### config.mk
export PLATFORM = asap7
export DESIGN_NAME = contador_updown_mod
export DESIGN_NICKNAME = d
export VERILOG_FILES = /design/src/rtl/contador_updown_mod.sv
export SDC_FILE = /design/constraint.sdc
export NUM_CORES = 1
export LEC_CHECK = 0
export ABC_AREA = 0
export BUFFER_PORTS_ARGS = -buffer_cell BUFx2_ASAP7_75t_R
export CAP_MARGIN = 5
export CORE_MARGIN = 1
export CORE_UTILIZATION = 35
export CORNER = TC
export CTS_CLUSTER_DIAMETER = 15
export CTS_CLUSTER_SIZE = 12
export DETAILED_ROUTE_END_ITERATION = 6
export SLEW_MARGIN = 10
export SYNTH_ARGS = -nofsm -noshare
export SYNTH_HDL_FRONTEND = slang
export SYNTH_SLANG_ARGS = --single-unit
### constraint.sdc
# times in ps, capacitances in fF
create_clock -name clk -period 340 [get_ports clk]
set_input_delay 51 -clock clk [delete_from_list [all_inputs] [get_ports clk]]
set_output_delay 51 -clock clk [all_outputs]
set_load 1 [all_outputs]
### src/rtl/contador_updown_mod.sv
// contador_updown_mod: parametrised up/down counter with a configurable modulus.
// It can wrap or saturate at the ends of its range. It also provides a
// synchronous clear, a parallel load that clamps to the range, a count enable,
// and registered carry/borrow wrap pulses.
module contador_updown_mod #(
  parameter int unsigned WIDTH    = 4,
  parameter int unsigned MAX_VAL  = 9,
  parameter bit          SATURATE = 1'b0
) (
  input  logic             clk,
  input  logic             reset,
  input  logic             en,
  input  logic             clear,
  input  logic             load,
  input  logic [WIDTH-1:0] load_value,
  input  logic             up,
  input  logic             down,
  output logic [WIDTH-1:0] count,
  output logic             at_max,
  output logic             at_min,
  output logic             carry,
  output logic             borrow
);

  localparam logic [WIDTH-1:0] LP_MAX = WIDTH'(MAX_VAL);

  logic [WIDTH-1:0] r_count;
  logic             r_carry;
  logic             r_borrow;

  logic             w_inc;
  logic             w_dec;
  logic [WIDTH-1:0] w_load_clamped;

  // Step requests: a step needs the enable and exactly one direction.
  always_comb begin
    w_inc          = en & up & ~down;
    w_dec          = en & down & ~up;
    w_load_clamped = (load_value > LP_MAX) ? LP_MAX : load_value;
  end

  // Count register with priority reset > clear > load > step > hold.
  // The wrap pulses are one-cycle flags. They are cleared on every edge that does not wrap.
  always_ff @(posedge clk) begin
    if (!reset) begin
      r_count  <= '0;
      r_carry  <= 1'b0;
      r_borrow <= 1'b0;
    end else if (clear) begin
      r_count  <= '0;
      r_carry  <= 1'b0;
      r_borrow <= 1'b0;
    end else if (load) begin
      r_count  <= w_load_clamped;
      r_carry  <= 1'b0;
      r_borrow <= 1'b0;
    end else begin
      r_carry  <= 1'b0;
      r_borrow <= 1'b0;
      if (w_inc) begin
        if (r_count == LP_MAX) begin
          if (!SATURATE) begin
            r_count <= '0;
            r_carry <= 1'b1;
          end
        end else begin
          r_count <= r_count + 1'b1;
        end
      end else if (w_dec) begin
        if (r_count == '0) begin
          if (!SATURATE) begin
            r_count  <= LP_MAX;
            r_borrow <= 1'b1;
          end
        end else begin
          r_count <= r_count - 1'b1;
        end
      end
    end
  end

  // Range flags are decoded from the count register only.
  always_comb begin
    count  = r_count;
    at_max = (r_count == LP_MAX);
    at_min = (r_count == '0);
    carry  = r_carry;
    borrow = r_borrow;
  end

endmodule
### asap7_excerpts/config.mk
# From asap7/config.mk (excerpt)
# The design's config.mk overrides what is set with ?=.
export DONT_USE_CELLS          = *x1p*_ASAP7* *xp*_ASAP7*
export DONT_USE_CELLS          += SDF* ICG*
export PLACE_DENSITY ?= 0.60
export MIN_ROUTING_LAYER       ?= M2
export MIN_CLK_ROUTING_LAYER   ?= M4
export MAX_ROUTING_LAYER       ?= M7
### asap7_excerpts/tech.lef
# From asap7/lef/asap7_tech_1x_201209.lef (excerpt)
LAYER M1
  TYPE ROUTING ;
  DIRECTION VERTICAL ;
  PITCH 0.036 ;
  WIDTH 0.018 ;
END M1
LAYER M2
  TYPE ROUTING ;
  DIRECTION HORIZONTAL ;
  WIDTH 0.018 ;
  PITCH 0.045 0.036 ;
END M2
LAYER M3
  TYPE ROUTING ;
  DIRECTION VERTICAL ;
  PITCH 0.036 ;
  WIDTH 0.018 ;
END M3
LAYER M4
  TYPE ROUTING ;
  DIRECTION HORIZONTAL ;
  PITCH 0.048 ;
  WIDTH 0.024 ;
END M4
LAYER M5
  TYPE ROUTING ;
  DIRECTION VERTICAL ;
  PITCH 0.048 ;
  WIDTH 0.024 ;
END M5
LAYER M6
  TYPE ROUTING ;
  DIRECTION HORIZONTAL ;
  PITCH 0.064 ;
  WIDTH 0.032 ;
END M6
LAYER M7
  TYPE ROUTING ;
  DIRECTION VERTICAL ;
  PITCH 0.064 ;
  WIDTH 0.032 ;
  TYPE ROUTING ;
  DIRECTION VERTICAL ;
END M7
# From asap7/lef/asap7sc7p5t_28_R_1x_220121a.lef (excerpt)
SITE asap7sc7p5t
  CLASS CORE ;
  SIZE 0.054 BY 0.270 ;
END asap7sc7p5t
### asap7_excerpts/setRC.tcl
# From asap7/setRC.tcl (excerpt)
# kohm/um and fF/um, for estimates until the routed wires are extracted.
set_layer_rc -layer M2 -resistance 4.62311E-02 -capacitance 1.84542E-01
set_layer_rc -layer M3 -resistance 3.63251E-02 -capacitance 1.53955E-01
set_layer_rc -layer M4 -resistance 2.03083E-02 -capacitance 1.89434E-01
set_layer_rc -layer M5 -resistance 1.93005E-02 -capacitance 1.71593E-01
set_layer_rc -layer M6 -resistance 1.18619E-02 -capacitance 1.76146E-01
set_layer_rc -layer M7 -resistance 1.25311E-02 -capacitance 1.47030E-01
set_wire_rc -signal -resistance 3.23151E-02 -capacitance 1.73323E-01
set_wire_rc -clock -resistance 5.13971E-02 -capacitance 1.44549E-01
### asap7_excerpts/cells.lib
/* Parts of the Liberty data used for synthesis and timing (excerpt, values as in the source). It
   holds, for a selection of cell families, the type with the most total area after synthesis (run
   1). Some cells of the worst setup path after layout (run 1) are included. Delay tables are given
   for some arcs of that path, cut to the rows and columns near its slews and loads. The other
   tables are samples, cut to their first index points. Units and nominal conditions, the same in
   each file, are given once. Everything else is left out. */
/* asap7/lib/NLDM/asap7sc7p5t_AO_RVT_TT_nldm_211120.lib.gz */
library (asap7sc7p5t_AO_RVT_TT_nldm_211120) {
  delay_model : table_lookup;
  capacitive_load_unit (1,ff);
  leakage_power_unit : "1pW";
  time_unit : "1ps";
  voltage_unit : "1V";
  input_threshold_pct_fall : 50;
  input_threshold_pct_rise : 50;
  nom_temperature : 25;
  nom_voltage : 0.7;
  output_threshold_pct_fall : 50;
  output_threshold_pct_rise : 50;
  slew_lower_threshold_pct_fall : 10;
  slew_lower_threshold_pct_rise : 10;
  slew_upper_threshold_pct_fall : 90;
  slew_upper_threshold_pct_rise : 90;
  operating_conditions (PVT_0P7V_25C) {
    process : 1;
    temperature : 25;
    voltage : 0.7;
  }
  cell (AO32x1_ASAP7_75t_R) {
    area : 0.11664;
    leakage_power () {
      value : 118.948;
    }
    pin (Y) {
      direction : output;
      function : "(A1 * A2 * A3) + (B1 * B2)";
    }
    pin (A1) {
      direction : input;
      capacitance : 0.502399;
    }
    pin (A2) {
      direction : input;
      capacitance : 0.416872;
    }
    pin (A3) {
      direction : input;
      capacitance : 0.465327;
    }
    pin (B1) {
      direction : input;
      capacitance : 0.443051;
    }
    pin (B2) {
      direction : input;
      capacitance : 0.401133;
    }
  }
}
/* asap7/lib/NLDM/asap7sc7p5t_INVBUF_RVT_TT_nldm_220122.lib.gz */
library (asap7sc7p5t_INVBUF_RVT_TT_nldm_211120) {
  lu_table_template (delay_template_7x7_x1) {
    variable_1 : input_net_transition;
    variable_2 : total_output_net_capacitance;
  }
  power_lut_template (power_template_7x7_x1) {
    variable_1 : input_transition_time;
    variable_2 : total_output_net_capacitance;
  }
  cell (BUFx2_ASAP7_75t_R) {
    area : 0.0729;
    pin (Y) {
      direction : output;
      function : "A";
      timing () {
        related_pin : "A";
        timing_sense : positive_unate;
        timing_type : combinational;
        cell_rise (delay_template_7x7_x1) {
          index_1 ("20, 40");
          index_2 ("1.44, 2.88");
          values ( \
            "22.2077, 25.515", \
            "27.6291, 31.04" \
          );
        }
      }
    }
    pin (A) {
      direction : input;
      capacitance : 0.534279;
    }
  }
  cell (INVx1_ASAP7_75t_R) {
    area : 0.04374;
    leakage_power () {
      value : 51.1588;
    }
    pin (Y) {
      direction : output;
      function : "!A";
      internal_power () {
        related_pin : "A";
        rise_power (power_template_7x7_x1) {
          index_1 ("5, 10, 20");
          index_2 ("0.72, 1.44");
          values ( \
            "0.121576, 0.124757", \
            "0.116237, 0.119238", \
            "0.114365, 0.116262" \
          );
        }
      }
    }
    pin (A) {
      direction : input;
      capacitance : 0.619928;
    }
  }
}
/* asap7/lib/NLDM/asap7sc7p5t_SEQ_RVT_TT_nldm_220123.lib */
library (asap7sc7p5t_SEQ_RVT_TT_nldm_220123) {
  lu_table_template (delay_template_7x7) {
    variable_1 : input_net_transition;
    variable_2 : total_output_net_capacitance;
  }
  power_lut_template (passive_power_template_7x1) {
    variable_1 : input_transition_time;
  }
  cell (DFFHQNx1_ASAP7_75t_R) {
    area : 0.2916;
    leakage_power () {
      value : 229.737;
    }
    pin (QN) {
      direction : output;
      function : "IQN";
      timing () {
        related_pin : "CLK";
        timing_sense : non_unate;
        timing_type : rising_edge;
        cell_rise (delay_template_7x7) {
          index_1 ("10, 20, 40");
          index_2 ("5.76, 11.52");
          values ( \
            "74.7336, 98.3684", \
            "77.9935, 101.628", \
            "83.3979, 107.046" \
          );
        }
      }
    }
    pin (CLK) {
      direction : input;
      capacitance : 0.474736;
      internal_power () {
        when : "(!D * !QN)";
        fall_power (passive_power_template_7x1) {
          index_1 ("5, 10, 20");
          values ( \
            "0.573837, 0.570405, 0.564506" \
          );
        }
      }
    }
    pin (D) {
      direction : input;
      capacitance : 0.558822;
    }
    ff (IQN,IQNN) {
      clocked_on : "CLK";
      next_state : "!D";
    }
  }
}
/* asap7/lib/NLDM/asap7sc7p5t_SIMPLE_RVT_TT_nldm_211120.lib.gz */
library (asap7sc7p5t_SIMPLE_RVT_TT_nldm_211120) {
  lu_table_template (delay_template_7x7_x1) {
    variable_1 : input_net_transition;
    variable_2 : total_output_net_capacitance;
  }
  cell (AND2x4_ASAP7_75t_R) {
    area : 0.1458;
    pin (Y) {
      direction : output;
      function : "(A * B)";
      timing () {
        related_pin : "A";
        timing_sense : positive_unate;
        timing_type : combinational;
        cell_rise (delay_template_7x7_x1) {
          index_1 ("20, 40, 80, 160");
          index_2 ("2.88, 5.76, 11.52");
          values ( \
            "22.5396, 26.1256, 32.4097", \
            "26.273, 29.9718, 36.3177", \
            "31.665, 35.4162, 41.8738", \
            "38.6182, 42.5711, 49.1244" \
          );
        }
      }
    }
    pin (A) {
      direction : input;
      capacitance : 1.02282;
    }
    pin (B) {
      direction : input;
      capacitance : 0.986417;
    }
  }
  cell (AND3x1_ASAP7_75t_R) {
    area : 0.08748;
    leakage_power () {
      value : 100.76;
    }
    pin (Y) {
      direction : output;
      function : "(A * B * C)";
    }
    pin (A) {
      direction : input;
      capacitance : 0.589755;
    }
    pin (B) {
      direction : input;
      capacitance : 0.553015;
    }
    pin (C) {
      direction : input;
      capacitance : 0.55229;
    }
  }
  cell (AND3x2_ASAP7_75t_R) {
    area : 0.10206;
    pin (Y) {
      direction : output;
      function : "(A * B * C)";
      timing () {
        related_pin : "C";
        timing_sense : positive_unate;
        timing_type : combinational;
        cell_rise (delay_template_7x7_x1) {
          index_1 ("5, 10, 20");
          index_2 ("2.88, 5.76, 11.52");
          values ( \
            "32.6831, 39.7317, 52.047", \
            "33.7003, 40.7189, 53.0477", \
            "35.4503, 42.4822, 54.8021" \
          );
        }
      }
    }
    pin (A) {
      direction : input;
      capacitance : 0.590458;
    }
    pin (B) {
      direction : input;
      capacitance : 0.550805;
    }
    pin (C) {
      direction : input;
      capacitance : 0.584114;
    }
  }
}
======== Cells and area after synthesis (run 1), for the excerpt's cell types ========
instances and area
  cell type         number  area (sq um)
  DFFHQNx1          6       1.750
  INVx1             14      0.612
  AND3x1            6       0.525
  AO32x1            4       0.467
  AND2x4            1       0.146
  AND3x2            1       0.102
  BUFx2             1       0.073
  other types (18)  33      3.849
  total             66      7.523

======== Slew, load and delay along the final worst setup path (run 1) ========
Extracted parasitics: loads include the wires, and delays are computed at the effective capacitance, not at the whole load.
start of the path
  kind .................................... flip-flop to output port
  clock arrival at the launching flip-flop .. 37.8 ps
arc by arc
  cell type  arc        transitions   input wire delay (ps)  slew at the input (ps)  load (fF)  arc delay (ps)
  DFFHQNx1   CLK to QN  rise to rise  0.0                    15.2                    7.49       82.9
  AND2x4     A to Y     rise to rise  1.1                    78.1                    2.23       30.5
  AND3x2     C to Y     rise to rise  0.1                    11.5                    3.18       34.6
  BUFx2      A to Y     rise to rise  0.1                    22.9                    1.15       22.3
at the end point
  data arrival time ....................... 209.5 ps
  required time ........................... 289.0 ps
  setup slack ............................. 79.5 ps

==> results of run 1 <==
==> state kept, by name, indices dropped and copies added, names as in the netlist <==
signal  flops
borrow      1
carry       1
count       4
==> logic make-up (layout without fill, tap and decap cells) <==
group / count (synthesis) / count (layout) / synth area share, %
flops: 6 / 6 / 23.3
compound gates: 14 / 14 / 24.2
buf+inv: 17 / 35 / 13.0
xor+xnor: 3 / 3 / 6.40
simple gates: 26 / 26 / 33.1
==> power groups by stage <==
stage	combinational [mW]	clock (mW)	sequential, mW
2_1_floorplan	0.0150	0	0.0235
3_3_place_gp	0.0178	0	0.0241
3_5_place_dp	0.0180	0	0.0241
4_1_cts	0.0180	0.0175	0.0235
5_1_grt	0.0188	0.0186	0.0236
6_report	0.0180	0.0175	0.0235
==> placed cells by master (no fill, tap or decap), types with 2 or more instances in the layout <==
cell type / count
NOR2x1_ASAP7_75t_R: 4
AO32x1_ASAP7_75t_R: 4
OA211x2_ASAP7_75t_R: 3
AND3x1_ASAP7_75t_R: 6
BUFx2_ASAP7_75t_R: 21
OA21x2_ASAP7_75t_R: 2
AO21x1_ASAP7_75t_R: 2
INVx1_ASAP7_75t_R: 14
AND2x2_ASAP7_75t_R: 5
DFFHQNx1_ASAP7_75t_R: 6
OR3x1_ASAP7_75t_R: 3
XNOR2x2_ASAP7_75t_R: 2
==> per-layer routing <==
layer / global-route usage (%) / share of wire [%] / vias up
M7: 0 / 0 / -
M6: 0 / 0 / 0
M5: 3.92 / 7.0 / 0
M4: 1.96 / 9.5 / 15
M3: 9.13 / 45 / 41
M2: 9.24 / 38 / 338
M1: - / - / 264
==> worst register-to-register path, delay by kind of cell (launching register included) <==
family / cells / stage delay (ps)
AND/OR/NAND/NOR: 3 / 105
flip-flops: 1 / 80
AO/OA/AOI/OAI: 2 / 62
==> worst min path at each step <==
stage               from     end  slack (ps)
floorplan             en  borrow          58
global placement      en  borrow          82
detailed placement    en  borrow          83
CTS                   en  borrow          43
global route          en  borrow          43
finish                en  borrow          42
==> cell usage after synthesis <==
| cell type | count |
|---|---|
| INVx1_ASAP7_75t_R | 14 |
| AND3x1_ASAP7_75t_R | 6 |
| DFFHQNx1_ASAP7_75t_R | 6 |
| AND2x2_ASAP7_75t_R | 5 |
| AO32x1_ASAP7_75t_R | 4 |
| NOR2x1_ASAP7_75t_R | 4 |
| OA211x2_ASAP7_75t_R | 3 |
| OR3x1_ASAP7_75t_R | 3 |
| AO21x1_ASAP7_75t_R | 2 |
| BUFx6f_ASAP7_75t_R | 2 |
| OA21x2_ASAP7_75t_R | 2 |
| XNOR2x2_ASAP7_75t_R | 2 |
| AND2x4_ASAP7_75t_R | 1 |
| AND3x2_ASAP7_75t_R | 1 |
| AND4x1_ASAP7_75t_R | 1 |
| AND5x1_ASAP7_75t_R | 1 |
| AO211x2_ASAP7_75t_R | 1 |
| AOI211x1_ASAP7_75t_R | 1 |
| BUFx2_ASAP7_75t_R | 1 |
| NAND2x1_ASAP7_75t_R | 1 |
| NOR3x1_ASAP7_75t_R | 1 |
| OA31x2_ASAP7_75t_R | 1 |
| OR2x2_ASAP7_75t_R | 1 |
| OR5x1_ASAP7_75t_R | 1 |
| XOR2x2_ASAP7_75t_R | 1 |
==> final cells by class <==
| class | count | area share (%) |
|---|---|---|
| inverter | 14 | 6.36 |
| multi-input combinational | 43 | 49.8 |
| sequential | 6 | 18.2 |
| tap | 32 | 9.70 |
| timing repair buffer | 18 | 13.6 |
| clock buffer | 3 | 2.27 |
==> stage by stage <==
stage          util [%]  std cells  power (mW)  hold slack, ps  worst slack [ps]
5_1_grt            48.5        116      0.0609            43.0              72.8
6_report           48.5        116      0.0590            42.3              79.5
4_1_cts            48.5        116      0.0590            42.8              79.9
3_3_place_gp       47.4        113      0.0420            82.0              94.1
3_5_place_dp       47.4        113      0.0421            82.7              92.6
2_1_floorplan         -         66      0.0384            57.8               105
==> results.txt, run 1 <==
* Count of antenna-violating nets left after detailed routing: 0
- Clock tree from TritonCTS: done
- After global routing the overflow that remains totals 0.
* Worst path slowest cell: DFFHQNx1_ASAP7_75t_R
- Net switching is roughly 31% of the power.
* DR WL M4: roughly 15 um
- Number of remaining DRC errors: 0
- The longest clock path from root to sink contains 2 buffers.
* Setup repair after global routing missed its margin: false
- Counting instances, the worst hold path has a depth of 2.
* Library cells used by synthesis: 25
- Dividing the detail-routed via count by the number of cells gives about 5.7.
- Setup slack on the worst reg-to-reg path comes out at 87 ps.
- IO Pins: 19
- A synthesized cell averages between 0.1 and 0.15 sq um.
* Leading area contributor after synthesis: DFFHQNx1_ASAP7_75t_R
* Critical Path Source Type: flop
- Number of clock buffers inserted by TritonCTS: 3
- Final Cycle Share: between 70% and 80%
* Number of stages on the worst setup path: 3
* Endpoints failing hold: 0
- The number of global-route vias before repair was roughly 640.
- Combinational share of power: between 30% and 40%
* Maximum resistive drop on vdd: about 1.7 mV
- After clock tree synthesis, the repair step resized 0 gates.
* Area of the placeable core: around 20 sq um
- Static timing analysis puts the maximum clock frequency at roughly 3800 MHz.
* Top post-synthesis cells by area: DFFHQNx1_ASAP7_75t_R, INVx1_ASAP7_75t_R, AND3x1_ASAP7_75t_R
- At the later pin of the worst-skew pair, clock insertion delay measures 38 ps.
- Final net count: 97
- Across the run, the number of max-cap violations was 0.
- Pin count of the biggest net entering global routing: 8
- 1st-pass router iterations: 2
* Max-slew violation total from the final report: 0
* Die Wd: roughly 6.6 um
- Switching power summed over all nets: about 0.018 mW
- The number of buffers and inverters on the critical path is 1.
- Fill cells in the final layout number 127.
* Worst-path fanout max: 7
* Synthesized flop and latch total: 6
* Sequential standard cell area: 1.75 sq um
- In the global route stage, overall resource usage came out at about 4.9%.
- The die covers between 40 and 50 sq um.
* Minimum period implied by the final worst setup slack: 260 ps
* Final instance area: ~9.6 sq um
- In this run the number of H-tree levels came out at 1.
- Wire per inst: 1.36 um
* Wl on M2: 60 um
* Post-Synthesis Net Count: 77
* Outcome: complete, no violations
- Total vias in the final route: 658
- Synth Cell Area: between 7 and 8 sq um
- The most critical setup path has its startpoint at count[0].
* Diode insertion count for antenna repair: 0
- STA classifies the critical path endpoint as an output pin.
- Summing the sequential cell areas from Yosys gives about a quarter of the chip area.
- Max-slew headroom: between 70 and 80%
- Setup violations remaining at the end of the flow were counted as 0.
- Post-Route WL: between 150 and 200 um
- R2R Path Start: count[0]
- At the pin with the least slew margin, the transition time is slightly below 80 ps.
- Sequential share of power: 39.8%
* Number of cells traversed by the worst register-to-register path: 5
* Clk_skew: approximately 2.7 ps
- Walking the worst path, the cells encountered are AND2x4, AND3x2, BUFx2.
* Chip Height: ~6.6 um
* Gate count of the mapped netlist: 66
* Estimated wirelength of the detail-placed design: ~130 um
* CTS Hold Bufs: 0
* P&R area growth vs syn: 27.9%
- Largest delay contributor family on the critical path: flip-flops
* Post CTS Setup Buffer Count: 0
* Yosys warning total: 1
- Starting Density: a little under two fifths
- The critical path is of the reg2out type.
* Summed negative setup slack over all endpoints: 0 ps
* Data required time at the worst endpoint: 289 ps
* First-pass GRT wire length: around 260 um
- The clock drives 6 sinks.
- Of the post-synthesis cell area, the dominant cell type holds 23.3%.
- Cell internal power was estimated by the tool at a little over 0.04 mW.
- In the final layout, the share of cells above drive strength 1 is between 40 and 50%.
* Static power due to leakage: between 7 and 8 nW
- Gp weighted congestion: around 0.46
* Worst setup path end: at_min
- After the first detailed-routing iteration, the DRC count stood at 10.
- The multi-input combinational cells in the finished layout cover a total of 4.80 sq um.
- Portion of total power attributed to the clock network: between 20% and 30%
- Cell at the root of the clock tree: BUFx2_ASAP7_75t_R
- In this run the critical register-to-register path is captured at count[3].
- Detailed routing placed a total of 71 um of wire on M3.
- P per Cell Area: around 6100 mW/mm^2
* Cell area reported after detailed placement: between 9 and 10 sq um
* Core Rows: 16
- Min-delay worst type: in2reg
* Buffers on Ports: 18
* Max stage delay on crit path: around 83 ps
* Worst EP arrival: 209 ps
- Register clock-pin slew on the reported worst setup and hold paths: around 15 ps
(Power assumes the default switching activity.)
==> inputs of run 2 (changes only) <==
==> constraint.sdc (replaced) <==
# times in ps, capacitances in fF
create_clock -name clk -period 265 [get_ports clk]
set_input_delay 39.75 -clock clk [delete_from_list [all_inputs] [get_ports clk]]
set_output_delay 39.75 -clock clk [all_outputs]
set_load 1 [all_outputs]
==> results.txt, run 2 (synthesized netlist as in run 1, its figures left out) <==
* Post-Route WL: 157 um (-0.63%)
- The data arrival time of the worst path was 217 ps (+8 ps).
* P per Cell Area: 7710 mW/mm^2 (+26%)
- CP Capture Type: output pin
* Endpoints failing hold: 0 (unchanged)
- The post-cts repair resize count came to 0 (unchanged).
- Gp weighted congestion: 0.471 (+1.6%)
- GRT Resource Usage Total: 5.03% (+0.14 points)
- The fraction of power spent switching nets is 29.3% (-1.3 points).
- IO Pins: 19 (unchanged)
- Final net count: 98 (+1.0%)
- The via count is 618 (-6.1%).
* Setup repair after global routing missed its margin: false
* Max-slew headroom: 81.3% (+5.7 points)
* Number of remaining DRC errors: 0 (unchanged)
* Layout fillers: 123 (-3.1%)
* Diode insertion count for antenna repair: 0 (unchanged)
- The number of buffers created by CTS is 3 (unchanged).
- The height of the chip is 6.64 um (unchanged).
* Clock tree from TritonCTS: done
- Based on the critical path, the design can be clocked at up to just under 4000 MHz.
- The placeable core region was 19.8 sq um (unchanged).
- The initial DRC count came to 35 (+25).
- The global-route M3 utilization was 9.51% (+0.37 points).
- The number of slew-limit violations in the final report is 0 (unchanged).
- The CTS H-tree depth was 1 (unchanged).
* Switching power summed over all nets: 0.0219 mW (+22%)
- Die Wd: 6.64 um (unchanged)
* Post CTS Setup Buffer Count: 0 (unchanged)
* Clk_skew: 1.80 ps (-0.865 ps)
- Source-to-sink clock delay at the later pin of the worst-skew pair: 36 ps (-2 ps)
* Core Rows: 16 (unchanged)
* Largest delay contributor family on the critical path: flip-flops
- Flip-flop count of the largest register, all copies and words added: 4 (unchanged)
* Worst path slowest cell: DFFHQNx1_ASAP7_75t_R
- CTS Hold Bufs: 0 (unchanged)
* P&R area growth vs syn: 29.1%
* Final Cycle Share: 97.0%
* First-pass GRT wire length: 272 um (+5.8%)
- Wire per inst: 1.34 um (-1.5%)
- Setup Crit Path Kind: reg2out
- The worst path needs approximately 260 ps of the cycle, external delays included.
- The number of input and output port buffers inserted was 18 (unchanged).
- The worst hold path belongs to the class in2reg.
* Outcome: complete, no violations
- Portion of total power attributed to the clock network: 28.3% (-1.4 points)
- The number of nets still failing antenna checks after routing was 0 (unchanged).
- 1st-pass router iterations: 3 (+1)
* Int Pwr: 0.0529 mW (+29%)
- The detailed-route vias per instance came to 5.28 (-6.9%).
* Max stage delay on crit path: 73 ps (-10 ps)
* Commonest non-fill, non-tap cells in the layout: BUFx2_ASAP7_75t_R, INVx1_ASAP7_75t_R, AND3x1_ASAP7_75t_R, DFFHQNx1_ASAP7_75t_R, AND2x2_ASAP7_75t_R
- Area of the die: 44.0 sq um (unchanged)
- The number of global-route vias before repair was 637 (-0.31%).
- Maximum resistive drop on vdd: 1.83 mV (+5.2%)
* Total power draw: 0.0748 mW (+27%)
- Register clock-pin slew on the reported worst setup and hold paths: 14 ps (-2 ps)
- The starting density of the core is 37.9% (unchanged).
- Global route overflow: 0 (unchanged)
* Cell at the root of the clock tree: BUFx2_ASAP7_75t_R
* CP bufs+invs: 2 (+1)
- Most used routing layer: M2
* Most common library cell in the layout ignoring fill and taps: BUFx2_ASAP7_75t_R
- Combinational share of power: 31.6% (+1.1 points)
* Critical path, cell by cell: BUFx3, NOR2x1, AND3x1, BUFx2
* Worst-path fanout max: 6 (-1)
- Pin count of the biggest net entering global routing: 8 (unchanged)
* Worst slew pin tran: 59.8 ps (-18.3 ps)
- The M4 demand-to-capacity share in global routing was 1.47% (-0.49 points).
- Critical Path Source Type: flop
* Number of setup violations in the final report: 0 (unchanged)
* M2 usage in global routing: 10.4% (+1.1 points)
- The number of buffers on the longest clock path came to 2 (unchanged).
* Max-capacitance violation count: 0 (unchanged)
- The data required time at the worst endpoint is 225 ps (-64 ps).
- Static power due to leakage: 7.85 nW (+2.1%)
- The share of cells above drive strength 1 is 47.1% (+0.63 points).
- Total clock sinks: 6 (unchanged)
- The aggregate negative setup slack is 0 ps (unchanged).
- The sum of net half-perimeters after detailed placement is 136 um (+7.0%).
- The part of the total power dissipated in sequential elements is 40.1% (+0.3 points).
==> run 2: changes by cell type in the layout (fill, tap and decap cells not counted), sizes merged <==
cell | previous run | this run
BUF | 21 | 22
==> run 2: metal layers <==
| metal | wire, um | up-vias | part of all wire [%] |
|---|---|---|---|
| M5 | 10 | 0 | 6.4 |
| M1 | - | 266 | - |
| M4 | 14 | 12 | 8.9 |
| M6 | 0 | 0 | 0 |
| M3 | 71 | 39 | 45 |
| M7 | 0 | - | 0 |
| M2 | 59 | 301 | 38 |
==> run 2: area by class of cell <==
class	count	area (sq um)	share of cell area [%]
clock buffers	3	0.219	2.25
inverters	14	0.612	6.31
multi-input cells	43	4.80	49.4
flip-flops and latches	6	1.75	18.0
well taps	32	0.933	9.61
repair buffers	19	1.40	14.4
==> run 2: stage by stage <==
step / hold WS, ps / std cells / worst slack, ps / utilization [%] / instance area (sq um)
5_1_grt: 31.1 / 117 / 0.678 / 49.0 / 9.71
2_1_floorplan: 46.5 / 66 / 30.0 / - / 7.52
3_3_place_gp: 71.0 / 114 / 35.4 / 47.9 / 9.49
4_1_cts: 30.6 / 117 / 7.82 / 49.0 / 9.71
3_5_place_dp: 70.5 / 114 / 29.3 / 47.9 / 9.49
6_report: 31.4 / 117 / 8.01 / 49.0 / 9.71
==> run 2: power by group through the flow <==
stage,Sequential [mW],Combinational [mW],Clock (mW)
2_1_floorplan,0.0301,0.0192,0
3_3_place_gp,0.0307,0.0237,0
3_5_place_dp,0.0307,0.0238,0
4_1_cts,0.0300,0.0239,0.0216
5_1_grt,0.0301,0.0249,0.0226
6_report,0.0300,0.0237,0.0212
==> run 2: worst register-to-register path, delay by kind of cell (launching register included) <==
kind	cells	stage delay, ps
simple gates	3	101
flops	1	73
compound gates	2	62
==> run 2: worst paths after layout <==
kind	startpoint	end	slack, ps	depth (start not counted)
setup / recovery	count[0]	at_max	8	4
hold / removal	en	borrow	31	2
setup reg to reg	count[0]	count[3]	25	5
hold reg to reg	count[3]	count[3]	94	2
==> inputs of run 3 (changes only) <==
==> constraint.sdc (replaced) <==
# times in ps, capacitances in fF
create_clock -name clk -period 220 [get_ports clk]
set_input_delay 33 -clock clk [delete_from_list [all_inputs] [get_ports clk]]
set_output_delay 33 -clock clk [all_outputs]
set_load 1 [all_outputs]
==> results.txt, run 3 (synthesized netlist as in run 1, its figures left out) <==
- Most common library cell in the layout ignoring fill and taps: BUFx2_ASAP7_75t_R
- The number of global-route vias before repair came to 693 (+8.8%).
- The count of maximum capacitance violations came to 0 (unchanged).
* Max-slew violation total from the final report: 0 (unchanged)
- Of the available clock period, the critical path in the final layout requires 108%.
- Setup Crit Path Kind: reg2out
- IO Pins: 19 (unchanged)
- CTS Hold Bufs: 0 (unchanged)
- Setup repair after global routing missed its margin: true
- The actual transition at the worst max-transition pin is 51.3 ps (-8.47 ps).
- Number of setup violations in the final report: 4 (+4)
* P&R area growth vs syn: 48.8%
* Global-route M4 utilization: 1.86% (+0.39 points)
- Max-slew headroom: 84.0% (+2.6 points)
- Critical Path Source Type: flop
- The number of antenna repair diodes is 0 (unchanged).
- The number of buffers on the longest clock path came to 2 (unchanged).
- The starting density of the core was 37.9% (unchanged).
- CP Capture Type: output pin
- Gp weighted congestion: 0.458 (-2.7%)
- The routed length on M4 is 15 um (+7.1%).
- Final core utilization: 56.5% (+7.5 points)
* Chip Height: 6.64 um (unchanged)
- Min-delay worst type: in2reg
- Global route overflow: 0 (unchanged)
* Wl on M2: 57 um (-3.4%)
- Core Rows: 16 (unchanged)
- The total leakage power is 10.7 nW (+36%).
* Total power draw: 0.101 mW (+35%)
- Die Wd: 6.64 um (unchanged)
- Final net count: 110 (+12%)
- The post-detailed-route wirelength per cell is 1.28 um (-4.7%).
* Area of the multi-input gates: 4.97 sq um (+3.6%)
- Number of remaining DRC errors: 0 (unchanged)
- Commonest non-fill, non-tap cells in the layout: BUFx2_ASAP7_75t_R, INVx1_ASAP7_75t_R, BUFx3_ASAP7_75t_R, DFFHQNx1_ASAP7_75t_R
- Proportion of layout cells with a drive suffix above 1: 55.7% (+8.6 points)
* Minimum period implied by the final worst setup slack: 237 ps
- Buffers on Ports: 18 (unchanged)
- Cell at the root of the clock tree: BUFx2_ASAP7_75t_R
- Layout fillers: 127 (+3.3%)
* Flip-flop count of the largest register, all copies and words added: 4 (unchanged)
* Vias per std cell: 5.42 (+2.6%)
* Source-to-sink clock delay at the later pin of the worst-skew pair: 37 ps (about the same)
* Number of clock buffers inserted by TritonCTS: 3 (unchanged)
- The global-route M3 utilization was 10.8% (+1.3 points).
* Sequential standard cell area: 1.75 sq um (unchanged)
* M2 usage in global routing: 10.1% (-0.26 points)
* Area of the placeable core: 19.8 sq um (unchanged)
- The count of final hold-check violations came to 0 (unchanged).
* Htree depth: 1 (unchanged)
- Register clock-pin slew on the reported worst setup and hold paths: 15 ps (about the same)
- GRT Resource Usage Total: 5.37% (+0.34 points)
- Outcome: finished with violations
* Final worst slack: -16.5 ps (-24.5 ps)
- The maximum fanout along the worst path came to 3 (-3).
* Maximum resistive drop on vdd: 2.48 mV (+36%)
* Most used routing layer: M3
* Post-Route WL: 165 um (+5.1%)
- Pin count of the biggest net entering global routing: 8 (unchanged)
- The via count came to 699 (+13%).
* Estimated wirelength of the detail-placed design: 135 um (-0.81%)
* Data required time at the worst endpoint: 187 ps (-38 ps)
- The total M3 wirelength after detailed routing was 82 um (+15%).
* Violations in the final reports: negative setup slack
- 1st-pass router iterations: 2 (-1)
- Total clock sinks: 6 (unchanged)
- First-pass GRT wire length: 290 um (+6.6%)
- The full die area was 44.0 sq um (unchanged).
- TritonCTS built the clock tree.
- Maximum achievable frequency: 4230 MHz
- The number of nets still failing antenna checks after routing is 0 (unchanged).
- The initial DRC count was 20 (-43%).
- Clk_skew: 2.11 ps (+0.313 ps)
- Worst EP arrival: 204 ps (-14 ps)
- The power density over the cells was 9000 mW/mm^2 (+17%).
## run 3: what timing repair did
action,CTS,global route
gates cloned,0,0
hold endpoints to repair,0,0
resized for setup,7,0
setup buffers,3,2
setup endpoints to repair,4,4
pin swaps,3,3
## run 3: worst paths after layout
check	start	to	slack (ps)	cells past startpoint
worst min-delay path	en	borrow	25	2
worst max register to register	count[0]	count[3]	-12	6
worst min register to register	count[3]	count[3]	99	3
worst max-delay path	count[0]	at_min	-17	5
## run 3: metrics by stage
step,hold WS (ps),instances,setup WS [ps],TNS (ps),cell area (sq um)
finish,25.0,129,-16.5,-45.7,11.2
global route,23.3,129,-22.2,-68.6,11.2
CTS,25.1,127,-16.6,-49.8,11.0
detailed placement,64.6,121,-1.35,-2.44,10.2
global placement,63.8,121,-1.61,-1.68,10.2
floorplan,39.8,66,-8.99,-8.99,7.52
## run 3: area by class of cell
type / count / share of cell area (%)
Multi-Input combinational cell: 43 / 44.4
Clock buffer: 3 / 1.95
Sequential cell: 6 / 15.6
Timing Repair Buffer: 31 / 24.2
Tap cell: 32 / 8.33
Inverter: 14 / 5.47
## run 3: worst max-delay path, stage by stage (launching register included)
cell	delay (ps)
DFFHQNx1_ASAP7_75t_R	56
BUFx3_ASAP7_75t_R	27
AND2x4_ASAP7_75t_R	21
AND3x4_ASAP7_75t_R	28
BUFx6f_ASAP7_75t_R	18
BUFx6f_ASAP7_75t_R	16
## run 3: routing by layer
metal  part of all wire [%]  vias up
M4                      9.1       10
M2                       35      364
M6                        0        0
M5                      6.1        0
M7                        0        -
M1                        -      290
M3                       50       35
## run 3: power by group
| group | internal (mW) | switching (mW) | total [mW] | leakage (nW) |
|---|---|---|---|---|
| Clock | 0.0139 | 0.0127 | 0.0266 | 0.205 |
| Combinational | 0.0233 | 0.0157 | 0.0390 | 9.13 |
| Sequential | 0.0341 | 0.00109 | 0.0352 | 1.33 |
| Total | 0.0713 | 0.0294 | 0.101 | 10.7 |
